File: config.mk
export PLATFORM = ihp-sg13g2
export DESIGN_NAME = interp_lin_nch
export DESIGN_NICKNAME = d
export VERILOG_FILES = /design/src/rtl/interp_pkg.sv /design/src/rtl/interp_lane.sv /design/src/rtl/interp_lin_nch.sv
export SDC_FILE = /design/constraint.sdc
export NUM_CORES = 1
export LEC_CHECK = 0
export BUFFER_PORTS_ARGS = -buffer_cell sg13g2_buf_4
export CORE_ASPECT_RATIO = 0.7
export CORE_UTILIZATION = 26
export CTS_CLUSTER_SIZE = 6
export DETAILED_ROUTE_END_ITERATION = 12
export GPL_TIMING_DRIVEN = 1
export HOLD_SLACK_MARGIN = 0.1
export SYNTH_ARGS = -nofsm -noshare
export SYNTH_HDL_FRONTEND = slang
export SYNTH_SLANG_ARGS = --single-unit
File: constraint.sdc
create_clock -name clock -period 4.7 [get_ports clock]
set_clock_uncertainty 0.2 [all_clocks]
set_input_delay 0.235 -clock clock [delete_from_list [all_inputs] [get_ports clock]]
set_output_delay 0.235 -clock clock [all_outputs]
set_load 0.005 [all_outputs]
File: src/rtl/interp_pkg.sv
// rtl/interp_pkg.sv - shared types and constants for the multi-channel linear interpolator
package interp_pkg;

    typedef enum logic [1:0] {
        IDLE  = 2'd0,
        PRIME = 2'd1,
        RUN   = 2'd2
    } state_t;

    localparam int DEF_LOG2L = 2;
    localparam int L         = 1 << DEF_LOG2L;

    // Interpolation factor for a given log2 ratio
    function automatic int interp_factor(input int log2l);
        return 1 << log2l;
    endfunction

endpackage

File: src/rtl/interp_lane.sv
// rtl/interp_lane.sv - one channel of the interpolator: sample, slope, accumulator, output
module interp_lane
    import interp_pkg::*;
#(
    parameter int DW    = 18,
    parameter int LOG2L = 2
) (
    input  logic          clock,
    input  logic          reset,
    input  logic          load,
    input  logic          step,
    input  logic          issue_first,
    input  logic          hold,
    input  logic [DW-1:0] xin,
    output logic [DW-1:0] yout
);

    localparam int AW = DW + LOG2L + 1;

    logic signed [DW-1:0] x_curr;
    logic signed [DW:0]   delta;
    logic signed [AW-1:0] acc;

    logic [DW:0]   delta_new;
    logic [AW-1:0] acc_load;
    logic [AW-1:0] delta_new_ext;
    logic [AW-1:0] delta_ext;
    logic [DW-1:0] seg_start;

    // Slope of the new segment and the scaled segment start, sign-extended
    assign delta_new     = {xin[DW-1], xin} - {x_curr[DW-1], x_curr};
    assign acc_load      = {{(LOG2L+1){x_curr[DW-1]}}, x_curr} <<< LOG2L;
    assign delta_new_ext = {{LOG2L{delta_new[DW]}}, delta_new};
    assign delta_ext     = {{LOG2L{delta[DW]}}, delta};
    // After a load x_curr holds the new sample, so the segment start is x_curr - delta
    assign seg_start     = x_curr - delta[DW-1:0];

    // Load a new segment on clkenin, otherwise step the accumulator on each output
    always_ff @(posedge clock) begin
        if (reset) begin
            x_curr <= '0;
            delta  <= '0;
            acc    <= '0;
            yout   <= '0;
        end else if (load) begin
            x_curr <= xin;
            delta  <= delta_new;
            if (issue_first) begin
                acc  <= acc_load + delta_new_ext;
                yout <= x_curr;
            end else begin
                acc  <= acc_load;
            end
        end else if (step) begin
            yout <= hold ? seg_start : acc[DW+LOG2L-1:LOG2L];
            acc  <= acc + delta_ext;
        end
    end

endmodule

File: src/rtl/interp_lin_nch.sv
// rtl/interp_lin_nch.sv - NCH-channel linear/zero-order-hold upsampler by 2^LOG2L
module interp_lin_nch
    import interp_pkg::*;
#(
    parameter int DW    = 18,
    parameter int NCH   = 2,
    parameter int LOG2L = 2
) (
    input  logic              clock,
    input  logic              reset,
    input  logic              clkenin,
    input  logic              clkenout,
    input  logic              mode,
    input  logic [NCH*DW-1:0] xkin,
    output logic [NCH*DW-1:0] ykout,
    output logic              yvalid,
    output logic              sync_err
);

    localparam int LF = interp_factor(LOG2L);
    localparam logic [LOG2L:0] PH_END = {1'b1, {LOG2L{1'b0}}};
    localparam logic [LOG2L:0] PH_ONE = (LOG2L+1)'(1);

    state_t         state_q;
    state_t         state_d;
    logic [LOG2L:0] phase;
    logic           mode_r;

    logic in_run;
    logic step_en;
    logic excess;
    logic first_out;

    assign in_run    = (state_q == RUN);
    assign step_en   = clkenout & ~clkenin & in_run & (phase < PH_END);
    assign excess    = clkenout & ~clkenin & in_run & (phase == PH_END);
    // A coincident clkenin that brings the block into RUN already issues output 0
    assign first_out = clkenin & clkenout & (state_q != IDLE);

    // Next-state logic: each clkenin advances towards RUN, which only reset leaves
    always_comb begin
        state_d = state_q;
        case (state_q)
            IDLE:    if (clkenin) state_d = PRIME;
            PRIME:   if (clkenin) state_d = RUN;
            RUN:     state_d = RUN;
            default: state_d = IDLE;
        endcase
    end

    // State, phase counter, captured mode, output strobe and sticky ratio error
    always_ff @(posedge clock) begin
        if (reset) begin
            state_q  <= IDLE;
            phase    <= '0;
            mode_r   <= 1'b0;
            yvalid   <= 1'b0;
            sync_err <= 1'b0;
        end else begin
            state_q <= state_d;
            yvalid  <= clkenout & (in_run | first_out);
            if (clkenin) begin
                mode_r <= mode;
                phase  <= first_out ? PH_ONE : '0;
                if (in_run && (phase < PH_END)) sync_err <= 1'b1;
            end else if (step_en) begin
                phase <= phase + PH_ONE;
            end
            if (excess) sync_err <= 1'b1;
        end
    end

    for (genvar c = 0; c < NCH; c++) begin : g_lane
        interp_lane #(
            .DW    (DW),
            .LOG2L (LOG2L)
        ) u_lane (
            .clock       (clock),
            .reset       (reset),
            .load        (clkenin),
            .step        (step_en),
            .issue_first (first_out),
            .hold        (mode_r),
            .xin         (xkin[c*DW +: DW]),
            .yout        (ykout[c*DW +: DW])
        );
    end

    if (LF != (1 << LOG2L)) begin : g_bad_ratio
        $error("interpolation factor mismatch");
    end

endmodule

Word-level counts from Yosys, hierarchy flattened --
Cells that the tools add are included.
Word-level totals: bits of input ports 41, bits in read-only memories 0, bits in latches 0, memory bits (writable) 0, register bits after elaboration 160, word-level logic and storage cells 70, output and inout bits 38, memories kept 0
Cells by class: multiply operators 0, add/subtract/negate cells 9, muxes and demuxes 23, equal/unequal tests 6, magnitude comparators 1, reduce and logical (&&, ||, !) cells 9, bitwise logic cells 9, shift operators 0, divide/modulo/power cells 0
Operators by type and width (number):
- 2-to-1 mux 18 bit | 8
- 2-to-1 mux 21 bit | 6
- adder 20 x 19 -> 21 bit | 2
- adder 21 bit | 2
- subtractor 18 x 18 -> 19 bit | 2
- subtractor 18 bit | 2
- nonzero test 2 bit | 4
- AND 1 bit | 7
- 2-to-1 mux 3 bit | 2
- one-hot mux 2 bit (3 select lines) | 1
- AND reduction 2 bit | 3
- 2-to-1 mux 1 bit | 4
- 2-to-1 mux 2 bit | 2
- != test 2 bit (second input constant) | 2
- adder 3 x 1 -> 3 bit (second input constant) | 1
- equality test 3 bit (second input constant) | 1
- < comparator 3 bit (second input constant) | 1
- equality test 2 x 1 -> 1 bit (second input constant) | 1
- equality test 2 bit (second input constant) | 1
- logical NOT 2 bit | 1
- != test 2 x 1 -> 1 bit (second input constant) | 1
- logical AND 1 bit | 1
- inverter 1 bit | 1
- bitwise OR 1 bit | 1

Longest topological paths before layout --
Gate-level depths: netlist (run 1).
word-level depth 6, gate-level depth with buffers 26, gate-level depth less buffers 19

Modules after synthesis --
A second synthesis (run 1) with hierarchy kept.
Unflattened totals: cell total of the unflattened synthesis 2442, area, all modules 29502.0 um^2
Modules (own cells, without submodules):
- interp_lane | cells an instance 1198, seq. area each 3674.2 um^2, times used 2, area each 14378.1 um^2
- interp_lin_nch | cells an instance 46, seq. area each 391.9 um^2, times used 1, area each 745.7 um^2

Worst setup path before layout (run 1) --
OpenSTA, ideal clock, no wires.
kind flip-flop to flip-flop, start point register g_lane[1].u_lane.x_curr[0], end point register g_lane[1].u_lane.acc[18], required time 4.362 ns, buffers on the path 6, arrival 3.052 ns, slack 1.311 ns, clock period less this slack 3.389 ns, setup time 0.138 ns, stages on the path, launching flop included 26, cells stage by stage dfrbpq_1 -> buf_16 -> nor2b_2 -> a221oi_1 -> buf_4 -> or4_1 -> buf_2 -> nand3_1 -> buf_4 -> a221oi_1 -> o21ai_1 -> buf_4 -> nand4_1 -> nand4_1 -> a221oi_1 -> a221oi_1 -> a21o_1 -> o21ai_1 -> a21oi_2 -> o21ai_1 -> buf_8 -> nand3b_1 -> a21o_2 -> nand4_1 -> mux2_1 -> a221oi_1
Between the ends: cells in the longest elaborated chain, start to end 4
RTL lines:
- start, declared | RTL line interp_lane.sv:20 | logic signed [DW-1:0] x_curr;
- start signal, assigned | RTL line interp_lane.sv:46 | x_curr <= xin;
- subtractor 18 x 18 -> 19 bit | RTL line interp_lane.sv:31 | assign delta_new = {xin[DW-1], xin} - {x_curr[DW-1], x_curr};
- adder 20 x 19 -> 21 bit (*) | RTL line interp_lane.sv:49 | acc <= acc_load + delta_new_ext;
- 2-to-1 mux 21 bit (*) | RTL line interp_lane.sv:48 | if (issue_first) begin
- 2-to-1 mux 21 bit (*) | RTL line interp_lane.sv:45 | end else if (load) begin
- end signal, assigned | RTL line interp_lane.sv:49
- end signal, assigned | RTL line interp_lane.sv:52 | acc <= acc_load;
- end signal, assigned | RTL line interp_lane.sv:56 | acc <= acc + delta_ext;
- end, declared | RTL line interp_lane.sv:22 | logic signed [AW-1:0] acc;
Mark *: on every way between the ends. The rest lies on a longest branch, timed or not. A chain may end at the register's enable or synchronous reset.

Worst setup path in the final report (run 1) --
start point input port xkin[20], end point register g_lane[1].u_lane.acc[18]
Between the ends: cells in the longest elaborated chain, start to end 4
RTL lines:
- start, declared | RTL line interp_lin_nch.sv:14 | input logic [NCH*DW-1:0] xkin,
- subtractor 18 x 18 -> 19 bit | RTL line interp_lane.sv:31
- adder 20 x 19 -> 21 bit | RTL line interp_lane.sv:49
- 2-to-1 mux 21 bit | RTL line interp_lane.sv:48
- 2-to-1 mux 21 bit | RTL line interp_lane.sv:45
No other way between the ends.

==> run metrics, run 1 <==
outcome=finished, violations left; failing checks=max-fanout violations; Max transition margin=between 70% and 80%; Worst Hold Class=flip-flop to flip-flop; CP required=between 4000 and 5000 ps; DRC=0; max_cap viols=0; IR drop worst, VDD=5910 uV; max-fanout violation count=1; GRT overflow=0; layout net count=2540; Setup WS pre-CTS=382 ps; dpl hpwl=51300 um; Max Fclk=0.235 GHz; Top Ports=79; Clock Tree Buf Depth=3; cells after synthesis=between 2000 and 2500; Port Buf Inserts=78; Via density=about 6; CTS tree=built; RR Startpoint=g_lane[1].u_lane.x_curr[2]$_SDFFE_PP0P_; R2R setup slack=500 ps; Avg Cell Area, Syn=12.4 um^2; share of cells above drive strength 1=6.44%; Final Hold Fails=0; DR WL Metal3=~31000 um; Tapcells=0; Final Cycle Share=90.7%; FF+latch count, synth=~160; Die H=about 310 um; Routability Congestion=0.456; Netlist cell types=41; total CTS buffers=49; worst reg2reg path depth=20; final WL=64500 um; CP Launch Type=primary input; placed instance count=2401; Finish-stage setup viols=0; mux share of post-synthesis cell area=0.766%; commonest non-fill, non-tap cell in the layout=nand2_1; initial antenna violation count=0; Metal2 WL=31700 um; total power=5.01 mW; Total Neg Setup Slack=0 ps; Ys Warns=1; post-synthesis compound-gate area fraction=19.7%; main combinational cell family by area after synthesis=simple AND/OR/NAND/NOR gates; core box area=roughly 110000 um^2; pin count of the biggest net entering global routing=17; Initial Util=26.5%; clk root buf=buf_16; H-Tree Level Count=5; post-route ant nets=0; WS Path Type=primary input to flip-flop; synth-to-layout area growth=12.7%; clk slew on worst S/H paths=20 ps; RSZ-0062 raised after global routing=false; Netlist Area Pre-Place=28400 um^2; Metal4 wire length=1570 um; actual slew at the worst max-slew pin=607 ps; Vias=between 15000 and 20000; most frequent cells in the layout=nand2_1 (265), nor2_1 (263), a21oi_1 (206), o21ai_1 (199), xnor2_1 (164); vias in the first global route=15606; pwr dens=between 150 and 200 nW/um^2; hold wc startpoint=g_lane[1].u_lane.x_curr[7]$_SDFFE_PP0P_; Seq/Total Area, Yosys=27.2%; arrival time at the worst endpoint=between 4000 and 5000 ps; post-route minimum period=4260 ps; non-filler cells, final=about 2500; later-pin clock latency in the skew report=300 ps; DRT Pass-1 Iters=5; Hold Crit Endpoint=g_lane[1].u_lane.x_curr[7]$_SDFFE_PP0P_; setup ws final=436 ps; XOR/XNOR Fraction of Synth Area=around 11%; Cells on Worst Hold Path=2; Critical R2R Capture=g_lane[1].u_lane.acc[18]$_SDFFE_PP0P_; simple-gate portion of the synthesized area=about 30%; crit path capture type=flip-flop; routed len/inst=roughly 26 um; Die Wd=approximately 430 um; first-pass GRT wire length=101000 um; Slew Limit Fails=0; leakage power=4850 nW; Die ar.=134000 um^2; Max FO, Critical Path=8; FP Rows=72; gr usage total=approximately 6.2%; Antenna Cells=0; initial DRC count=approximately 770; clk sinks=approximately 160
[per-stage QoR]
stage               area [um^2]  hold WS [ps]  util (%)
floorplan                 29600          63.2         -
global placement          29000          77.5      27.0
detailed placement        29000          86.0      27.0
CTS                       32000           103      29.8
global route              32000           121      29.8
finish                    32000          98.9      29.8
[kinds of logic (layout without fill, tap and decap cells)]
kind of cell | count (synthesis) | after routing
and+or+nand+nor | 982 | 982
AOI/OAI and AO/OA | 552 | 552
buffers and inverters | 368 | 417
xor gates and xnor gates | 220 | 220
DFF | 158 | 158
muxes | 12 | 12
other | 1 | 158
[registers in the layout, indices dropped and copies added, names as in the netlist]
signal and cells:
mode_r 1, g_lane.u_lane.acc 40, sync_err 1, g_lane.u_lane.x_curr 36, state_q 2, phase 3
yvalid 1, g_lane.u_lane.yout 36, g_lane.u_lane.delta 38
[power by group]
part	switching (mW)	internal (mW)
clock	0.583	1.51
sequential	0.0707	1.93
combinational	0.535	0.376
total	1.19	3.82
[synth_stat cells]
| cell | instances | share of area [%] |
|---|---|---|
| nor3_1 | 69 | 2.2 |
| buf_16 | 5 | 0.80 |
| or2_1 | 43 | 1.4 |
| nor4_2 | 3 | 0.23 |
| inv_2 | 6 | 0.15 |
| and3_1 | 12 | 0.54 |
| a22oi_1 | 31 | 1.2 |
| nor4_1 | 26 | 1.0 |
| tiehi | 1 | 0.026 |
| xor2_1 | 56 | 2.9 |
| mux2_1 | 12 | 0.77 |
| buf_1 | 217 | 5.5 |
| o21ai_1 | 199 | 6.4 |
| a21oi_2 | 5 | 0.26 |
| nand2_2 | 2 | 0.077 |
| inv_4 | 2 | 0.077 |
| or3_2 | 1 | 0.051 |
| inv_1 | 73 | 1.4 |
| buf_2 | 25 | 0.80 |
| and4_1 | 7 | 0.36 |
| nand2b_2 | 1 | 0.051 |
| a221oi_1 | 58 | 3.0 |
| xnor2_1 | 164 | 8.4 |
| nand4_1 | 26 | 1.0 |
| nor2_2 | 3 | 0.11 |
| buf_8 | 22 | 1.8 |
| a21oi_1 | 206 | 6.6 |
| nand2_1 | 265 | 6.8 |
| a21o_2 | 1 | 0.051 |
| nand3b_1 | 19 | 0.85 |
| a21o_1 | 52 | 2.3 |
| nor2b_1 | 54 | 1.7 |
| nor2b_2 | 9 | 0.40 |
| and2_1 | 27 | 0.86 |
| buf_4 | 18 | 0.92 |
| dfrbpq_1 | 158 | 27 |
| nand3_1 | 75 | 2.4 |
| or4_1 | 5 | 0.26 |
| nand2b_1 | 51 | 1.6 |
| nor2_1 | 263 | 6.7 |
| or3_1 | 21 | 0.94 |
[routing by layer]
| layer | GRT usage (%) | part of all wire (%) | vias to the layer above |
|---|---|---|---|
| Metal1 | - | - | 8018 |
| Metal2 | 13.8 | 49 | 6851 |
| Metal3 | 11.2 | 48 | 270 |
| Metal4 | 0.0559 | 2.4 | 4 |
| Metal5 | 0 | 0.037 | - |
[worst max-delay path, cell delays in order]
cell           delay [ps]
dlygate4sd3_1         350
buf_4                 110
inv_1                  60
a221oi_1              260
or4_1                 190
nand3_1               320
a221oi_1              260
o21ai_1               230
nand4_1               120
nand4_1               220
a221oi_1              340
a221oi_1              240
a21o_1                160
o21ai_1                80
a21oi_2               120
xnor2_1               300
nand4_1               170
nor2b_1               100
nand4_1                60
mux2_1                170
a221oi_1              130
[final cells by class]
type                            count  area, um^2
Inverter                           81         463
Timing Repair Buffer              285        3040
Fill cell                        7329       75400
Sequential cell                   158        7740
Clock buffer                       49        2220
Tie cell                          158        1150
Clock inverter                      2        10.9
Multi-Input combinational cell   1766       17400
[timing repair]
item | in CTS | in global routing
endpoints found under the hold margin | 52 | 0
hold buffers | 44 | 0
setup buffers | 0 | 3
endpoints found under the setup margin | 0 | 3
gates resized for setup | 0 | 0
[how the worst max path moves through the flow]
stage                                            start  slack [ps]  cells past startpoint                                    end
2_1_floorplan  g_lane[1].u_lane.x_curr[0]$_SDFFE_PP0P_        1310                     25  g_lane[1].u_lane.acc[18]$_SDFFE_PP0P_
5_1_grt        g_lane[1].u_lane.x_curr[2]$_SDFFE_PP0P_          60                     20  g_lane[1].u_lane.acc[18]$_SDFFE_PP0P_
3_3_place_gp                                  xkin[20]         490                     19  g_lane[1].u_lane.acc[18]$_SDFFE_PP0P_
3_5_place_dp                                  xkin[20]         380                     19  g_lane[1].u_lane.acc[18]$_SDFFE_PP0P_
6_report                                      xkin[20]         440                     21  g_lane[1].u_lane.acc[18]$_SDFFE_PP0P_
4_1_cts                                       xkin[20]         370                     20  g_lane[1].u_lane.acc[18]$_SDFFE_PP0P_
Note: power is estimated with default switching activity, not from simulation.
==> run 2: changes to the inputs <==
--- a/config.mk
+++ b/config.mk
@@ -12,6 +12,7 @@
 export DETAILED_ROUTE_END_ITERATION = 12
 export GPL_TIMING_DRIVEN = 1
 export HOLD_SLACK_MARGIN = 0.1
+export PLACE_DENSITY = 0.41
 export SYNTH_ARGS = -nofsm -noshare
 export SYNTH_HDL_FRONTEND = slang
 export SYNTH_SLANG_ARGS = --single-unit
==> run metrics, run 2 (synthesis results as in run 1) <==
synth-to-layout area growth=12.7% (about the same); Slew Limit Fails=0 (unchanged); Initial Util=26.5% (unchanged); DRC=0 (unchanged); Max Fclk=0.233 GHz (-0.72%); pwr dens=157 nW/um^2 (+0.58%); Tapcells=0 (unchanged); WS Path Type=primary input to flip-flop; kind of cell adding the most delay to the critical path=compound AO/OA/AOI/OAI gates; arrival time at the worst endpoint=4260 ps (+40 ps); actual slew at the worst max-slew pin=486 ps (-121 ps); Final Util=29.8% (about the same); CP required=4660 ps (about the same); core box area=107000 um^2 (unchanged); Setup WS pre-CTS=306 ps (-75.6 ps); Port Buf Inserts=78 (unchanged); setup ws final=405 ps (-30.9 ps); gr usage total=6.76% (+0.52 points); Die ar.=134000 um^2 (unchanged); max-fanout violation count=1 (unchanged); layout net count=2545 (+0.20%); CP Launch Type=primary input; FP Rows=72 (unchanged); first-pass GRT wire length=107000 um (+5.8%); final hold slack=100 ps (+1.21 ps); Clock Tree Buf Depth=3 (unchanged); final instance area=32000 um^2 (about the same); leakage power=4830 nW (-0.40%); most frequent cells in the layout=nand2_1 (265), nor2_1 (263), a21oi_1 (206), o21ai_1 (199), buf_1 (168); Final Hold Fails=0 (unchanged); Die H=312 um (unchanged); Die Wd=430 um (unchanged); Regs by FF count=g_lane.u_lane.acc x40, g_lane.u_lane.delta x38; crit path cell chain=dlygate4sd3_1 -> buf_4 -> inv_1 -> a221oi_1 -> or4_1 -> nand3_1 -> a221oi_1 -> o21ai_1 -> nand4_1 -> nand4_1 -> a221oi_1 -> a221oi_1 -> a21o_1 -> o21ai_1 -> a21oi_2 -> o21ai_1 -> buf_1 -> nand4_1 -> nor2b_1 -> nand4_1 -> mux2_1 -> a221oi_1; Antenna Cells=0 (unchanged); Total Neg Setup Slack=0 ps (unchanged); commonest non-fill, non-tap cell in the layout=nand2_1; vias in the first global route=15724 (+0.76%); Routability Congestion=0.452 (-0.96%); H-Tree Level Count=5 (unchanged); max_cap viols=0 (unchanged); Top Ports=79 (unchanged); Vias=15174 (+0.20%); crit path capture type=flip-flop; total CTS buffers=49 (unchanged); GRT overflow=0 (unchanged); pin count of the biggest net entering global routing=17 (unchanged); Final Cycle Share=91.4% (+0.66 points); Filler cells=7427 (+1.3%); final WL=70000 um (+8.5%); CP max stage cell=dlygate4sd3_1; RSZ-0062 raised after global routing=false; CP peak stage delay=350 ps (about the same); Finish-stage setup viols=0 (unchanged); Buf/Inv on CP=4 (+1); Max FO, Critical Path=6 (-2); initial antenna violation count=0 (unchanged); number of flip-flops in the largest register=40 (unchanged); post-route ant nets=0 (unchanged); Via density=6.06 (about the same); clk slew on worst S/H paths=20 ps (about the same); most frequent CP cell=a221oi_1; IR drop worst, VDD=6980 uV (+18%); clk root buf=buf_16; DRT Pass-1 Iters=4 (-1); Worst Hold Class=flip-flop to flip-flop; Max transition margin=80.6% (+4.8 points); routed len/inst=28.0 um (+8.3%); later-pin clock latency in the skew report=300 ps (about the same); CTS tree=built; Largest Register=g_lane.u_lane.acc; clk sinks=158 (unchanged); failing checks=max-fanout violations; dpl hpwl=55400 um (+8.2%); share of cells above drive strength 1=6.47% (+0.027 points); placed cell area=29100 um^2 (+0.13%); post-route minimum period=4290 ps (+30.9 ps); initial DRC count=667 (-13%); outcome=finished, violations left
[run 2: changes by cell type in the layout (fill, tap and decap cells not counted), sizes merged]
cell | previous run | this run
buf | 290 | 297
dlygate4sd3 | 44 | 42
[run 2: worst paths after layout]
path | cells past startpoint | start | to | slack [ps]
max | 22 | xkin[20] | g_lane[1].u_lane.acc[18]$_SDFFE_PP0P_ | 410
min | 2 | g_lane[0].u_lane.x_curr[8]$_SDFFE_PP0P_ | g_lane[0].u_lane.x_curr[8]$_SDFFE_PP0P_ | 100
max reg2reg | 21 | g_lane[1].u_lane.x_curr[2]$_SDFFE_PP0P_ | g_lane[1].u_lane.acc[18]$_SDFFE_PP0P_ | 460
min reg2reg | 2 | g_lane[0].u_lane.x_curr[8]$_SDFFE_PP0P_ | g_lane[0].u_lane.x_curr[8]$_SDFFE_PP0P_ | 100
[run 2: layer usage]
layer / global-route usage, % / wire length, um / up-vias
Metal2: 14.9 / 34700 / 6984
Metal5: 0 / 2 / -
Metal3: 12.3 / 34500 / 159
Metal4: 0 / 810 / 2
Metal1: - / - / 8029
[run 2: power breakdown]
part | total (mW) | internal, mW | switching [mW]
Combinational | 0.913 | 0.377 | 0.536
Clock | 2.13 | 1.51 | 0.611
Sequential | 2.00 | 1.93 | 0.0730
[run 2: metrics by stage]
step	cells	total power [mW]
floorplan	2450	2.71
global placement	2406	2.90
detailed placement	2406	2.91
CTS	2499	5.09
global route	2504	5.27
finish	2504	5.04
[run 2: worst register-to-register path: stages, from the launching register on]
cell and delay (ps):
dfrbpq_1 200, buf_1 180, inv_2 110, a221oi_1 160, o21ai_1 190, nand3_1 300
a221oi_1 250, o21ai_1 240, nand4_1 140, nand4_1 220, a221oi_1 330, a221oi_1 230
a21o_1 160, o21ai_1 100, a21oi_2 130, o21ai_1 200, buf_1 180, nand4_1 130
nor2b_1 100, nand4_1 60, mux2_1 170, a221oi_1 130
[run 2: area by class of cell]
type	count	area, um^2	share of cell area, %
tie cells	158	1150	3.58
repair buffers	290	3060	9.54
inverters	81	463	1.44
clock buffers	49	2220	6.94
clock inverters	2	10.9	0.0340
flip-flops and latches	158	7740	24.2
multi-input cells	1766	17400	54.3
[run 2: what timing repair did]
action,CTS,global route
endpoints found under the hold margin,54,0
hold buffers,42,0
gates resized for setup,0,0
endpoints found under the setup margin,0,1
setup buffers,0,5
==> run 3: changes to the inputs <==
==> constraint.sdc (replaced) <==
create_clock -name clock -period 5.49 [get_ports clock]
set_clock_uncertainty 0.2 [all_clocks]
set_input_delay 0.2745 -clock clock [delete_from_list [all_inputs] [get_ports clock]]
set_output_delay 0.2745 -clock clock [all_outputs]
set_load 0.005 [all_outputs]
==> run metrics, run 3 (synthesis results as in run 1) <==
synth-to-layout area growth=12.6% (about the same); clk sinks=158 (unchanged); routed len/inst=28.0 um (about the same); Sw Share=24.1% (-0.097 points); actual slew at the worst max-slew pin=858 ps (+372 ps); Regs by FF count=g_lane.u_lane.acc x40, g_lane.u_lane.delta x38; Max transition margin=65.8% (-15 points); sequential power share=39.8% (about the same); later-pin clock latency in the skew report=310 ps (about the same); WS Path Type=primary input to flip-flop; GRT overflow=0 (unchanged); max_cap viols=0 (unchanged); Pint=3.27 mW (-14%); vias in the first global route=15818 (+0.60%); Cells on Worst Hold Path=2 (unchanged); Initial Util=26.5% (unchanged); Antenna Cells=0 (unchanged); RSZ-0062 raised after global routing=false; gr usage total=6.79% (+0.023 points); core box area=107000 um^2 (unchanged); max-fanout violation count=1 (unchanged); placed instance count=2405 (-0.042%); Clock Tree Buf Depth=3 (unchanged); Die Wd=430 um (unchanged); Worst Hold Class=flip-flop to flip-flop; total CTS buffers=49 (unchanged); CP required=5450 ps (+790 ps); Max FO, Critical Path=6 (unchanged); outcome=finished, violations left; Slew Limit Fails=0 (unchanged); Largest Register=g_lane.u_lane.acc; Clock Power Share=42.1% (about the same); R2R setup slack=1140 ps (+680 ps); Total Neg Setup Slack=0 ps (unchanged); Final Cycle Share=81.8%; RR Startpoint=g_lane[1].u_lane.x_curr[1]$_SDFFE_PP0P_; DRC=0 (unchanged); CP Launch Type=primary input; H-Tree Level Count=5 (unchanged); part of the power in combinational logic=18.1% (about the same); post-route minimum period=4490 ps; final WL=69900 um (-0.18%); Finish-stage setup viols=0 (unchanged); Hold Crit Endpoint=g_lane[0].u_lane.delta[8]$_SDFFE_PP0P_; buffer count from post-CTS setup fixing=0 (unchanged); DRT Pass-1 Iters=5 (+1); Filler cells=7408 (-0.26%); failing checks=max-fanout violations; Via density=6.05 (-0.17%); Critical R2R Capture=g_lane[1].u_lane.acc[18]$_SDFFE_PP0P_; Routability Congestion=0.452 (about the same); initial DRC count=664 (-0.45%); hold wc startpoint=g_lane[0].u_lane.delta[8]$_SDFFE_PP0P_; NetSw=1.04 mW (-15%); most frequent cells in the layout=nand2_1 (265), nor2_1 (263), a21oi_1 (206), o21ai_1 (199); clk slew on worst S/H paths=20 ps (about the same); pin count of the biggest net entering global routing=17 (unchanged); Final Hold Fails=0 (unchanged); commonest non-fill, non-tap cell in the layout=nand2_1; Max Fclk=0.223 GHz; non-filler cells, final=2499 (-0.20%); first-pass GRT wire length=107000 um (+0.32%); number of hold buffers added after cts=43 (+2.4%); initial antenna violation count=0 (unchanged); CTS tree=built; layout net count=2540 (-0.20%); pwr dens=135 nW/um^2 (-14%); leakage power=4840 nW (about the same); number of flip-flops in the largest register=40 (unchanged); dpl hpwl=55600 um (+0.36%); FP Rows=72 (unchanged); share of cells above drive strength 1=6.40% (-0.067 points); post-CTS sizing=0 (unchanged); clk root buf=buf_16; crit path capture type=flip-flop; Die ar.=134000 um^2 (unchanged); IR drop worst, VDD=7240 uV (+3.7%); Port Buf Inserts=78 (unchanged); Top Ports=79 (unchanged); Vias=15118 (-0.37%); arrival time at the worst endpoint=4450 ps (+190 ps); worst reg2reg path depth=18 (-14%); post-route ant nets=0 (unchanged); Die H=312 um (unchanged); Tapcells=0 (unchanged)
-- run 3: cell count changes in the layout (fill, tap and decap cells not counted) --
cell / before / now
buf_1: 168 / 164
buf_2: 2 / 0
dlygate4sd3_1: 42 / 43
-- run 3: layout make-up --
| type | instances | area, um^2 | share of cell area (%) |
|---|---|---|---|
| clock buffer | 49 | 2220 | 6.94 |
| clock inverter | 2 | 10.9 | 0.0340 |
| inverter | 81 | 463 | 1.45 |
| multi-input combinational | 1766 | 17400 | 54.4 |
| sequential | 158 | 7740 | 24.2 |
| tie | 158 | 1150 | 3.58 |
| timing repair buffer | 285 | 3020 | 9.45 |
-- run 3: worst max-delay path by stage --
| stage | start | endpoint | slack [ps] | cells past startpoint |
|---|---|---|---|---|
| after detailed placement | xkin[20] | g_lane[1].u_lane.acc[18]$_SDFFE_PP0P_ | 1120 | 19 |
| final | xkin[20] | g_lane[1].u_lane.acc[18]$_SDFFE_PP0P_ | 1000 | 20 |
| after floorplan | xkin[18] | g_lane[1].u_lane.acc[18]$_SDFFE_PP0P_ | 2070 | 25 |
| after global placement | xkin[20] | g_lane[1].u_lane.acc[18]$_SDFFE_PP0P_ | 1210 | 19 |
| after CTS | xkin[20] | g_lane[1].u_lane.acc[18]$_SDFFE_PP0P_ | 1100 | 20 |
| after global routing | xkin[20] | g_lane[1].u_lane.acc[18]$_SDFFE_PP0P_ | 630 | 20 |
-- run 3: critical path: stages --
cell and delay (ps):
dlygate4sd3_1 350, buf_4 110, inv_1 50, a221oi_1 370
or4_1 220, nand3_1 260, a221oi_1 260, o21ai_1 240
nand4_1 130, nand4_1 210, a221oi_1 340, a221oi_1 220
a21o_1 160, o21ai_1 80, xor2_1 160, a221oi_1 410
nand4_1 200, nand4_1 90, mux2_1 170, a221oi_1 140
-- run 3: power groups by stage --
stage,Clock (mW),Sequential [mW],Combinational (mW)
2_1_floorplan,0,1.68,0.646
3_3_place_gp,0,1.73,0.756
3_5_place_dp,0,1.73,0.763
4_1_cts,1.85,1.72,0.787
5_1_grt,1.91,1.73,0.879
6_report,1.82,1.72,0.781
-- run 3: metrics by stage --
stage               total power [mW]  setup slack [ps]  area [um^2]  util, %  hold slack [ps]
floorplan                       2.32              2070        29600        -             63.2
global placement                2.48              1210        29100     27.1             73.9
detailed placement              2.49              1120        29100     27.1             84.5
CTS                             4.36              1100        32000     29.8              107
global route                    4.52               628        32000     29.8              121
finish                          4.31              1000        32000     29.8              106
-- run 3: per-layer routing --
metal	up-vias	part of all wire, %	GRT usage (%)	wire length (um)
Metal3	185	49	12.2	34300
Metal2	6922	49	15.0	34600
Metal1	8011	-	-	-
Metal5	-	0	0	0
Metal4	0	1.5	0.0528	1040
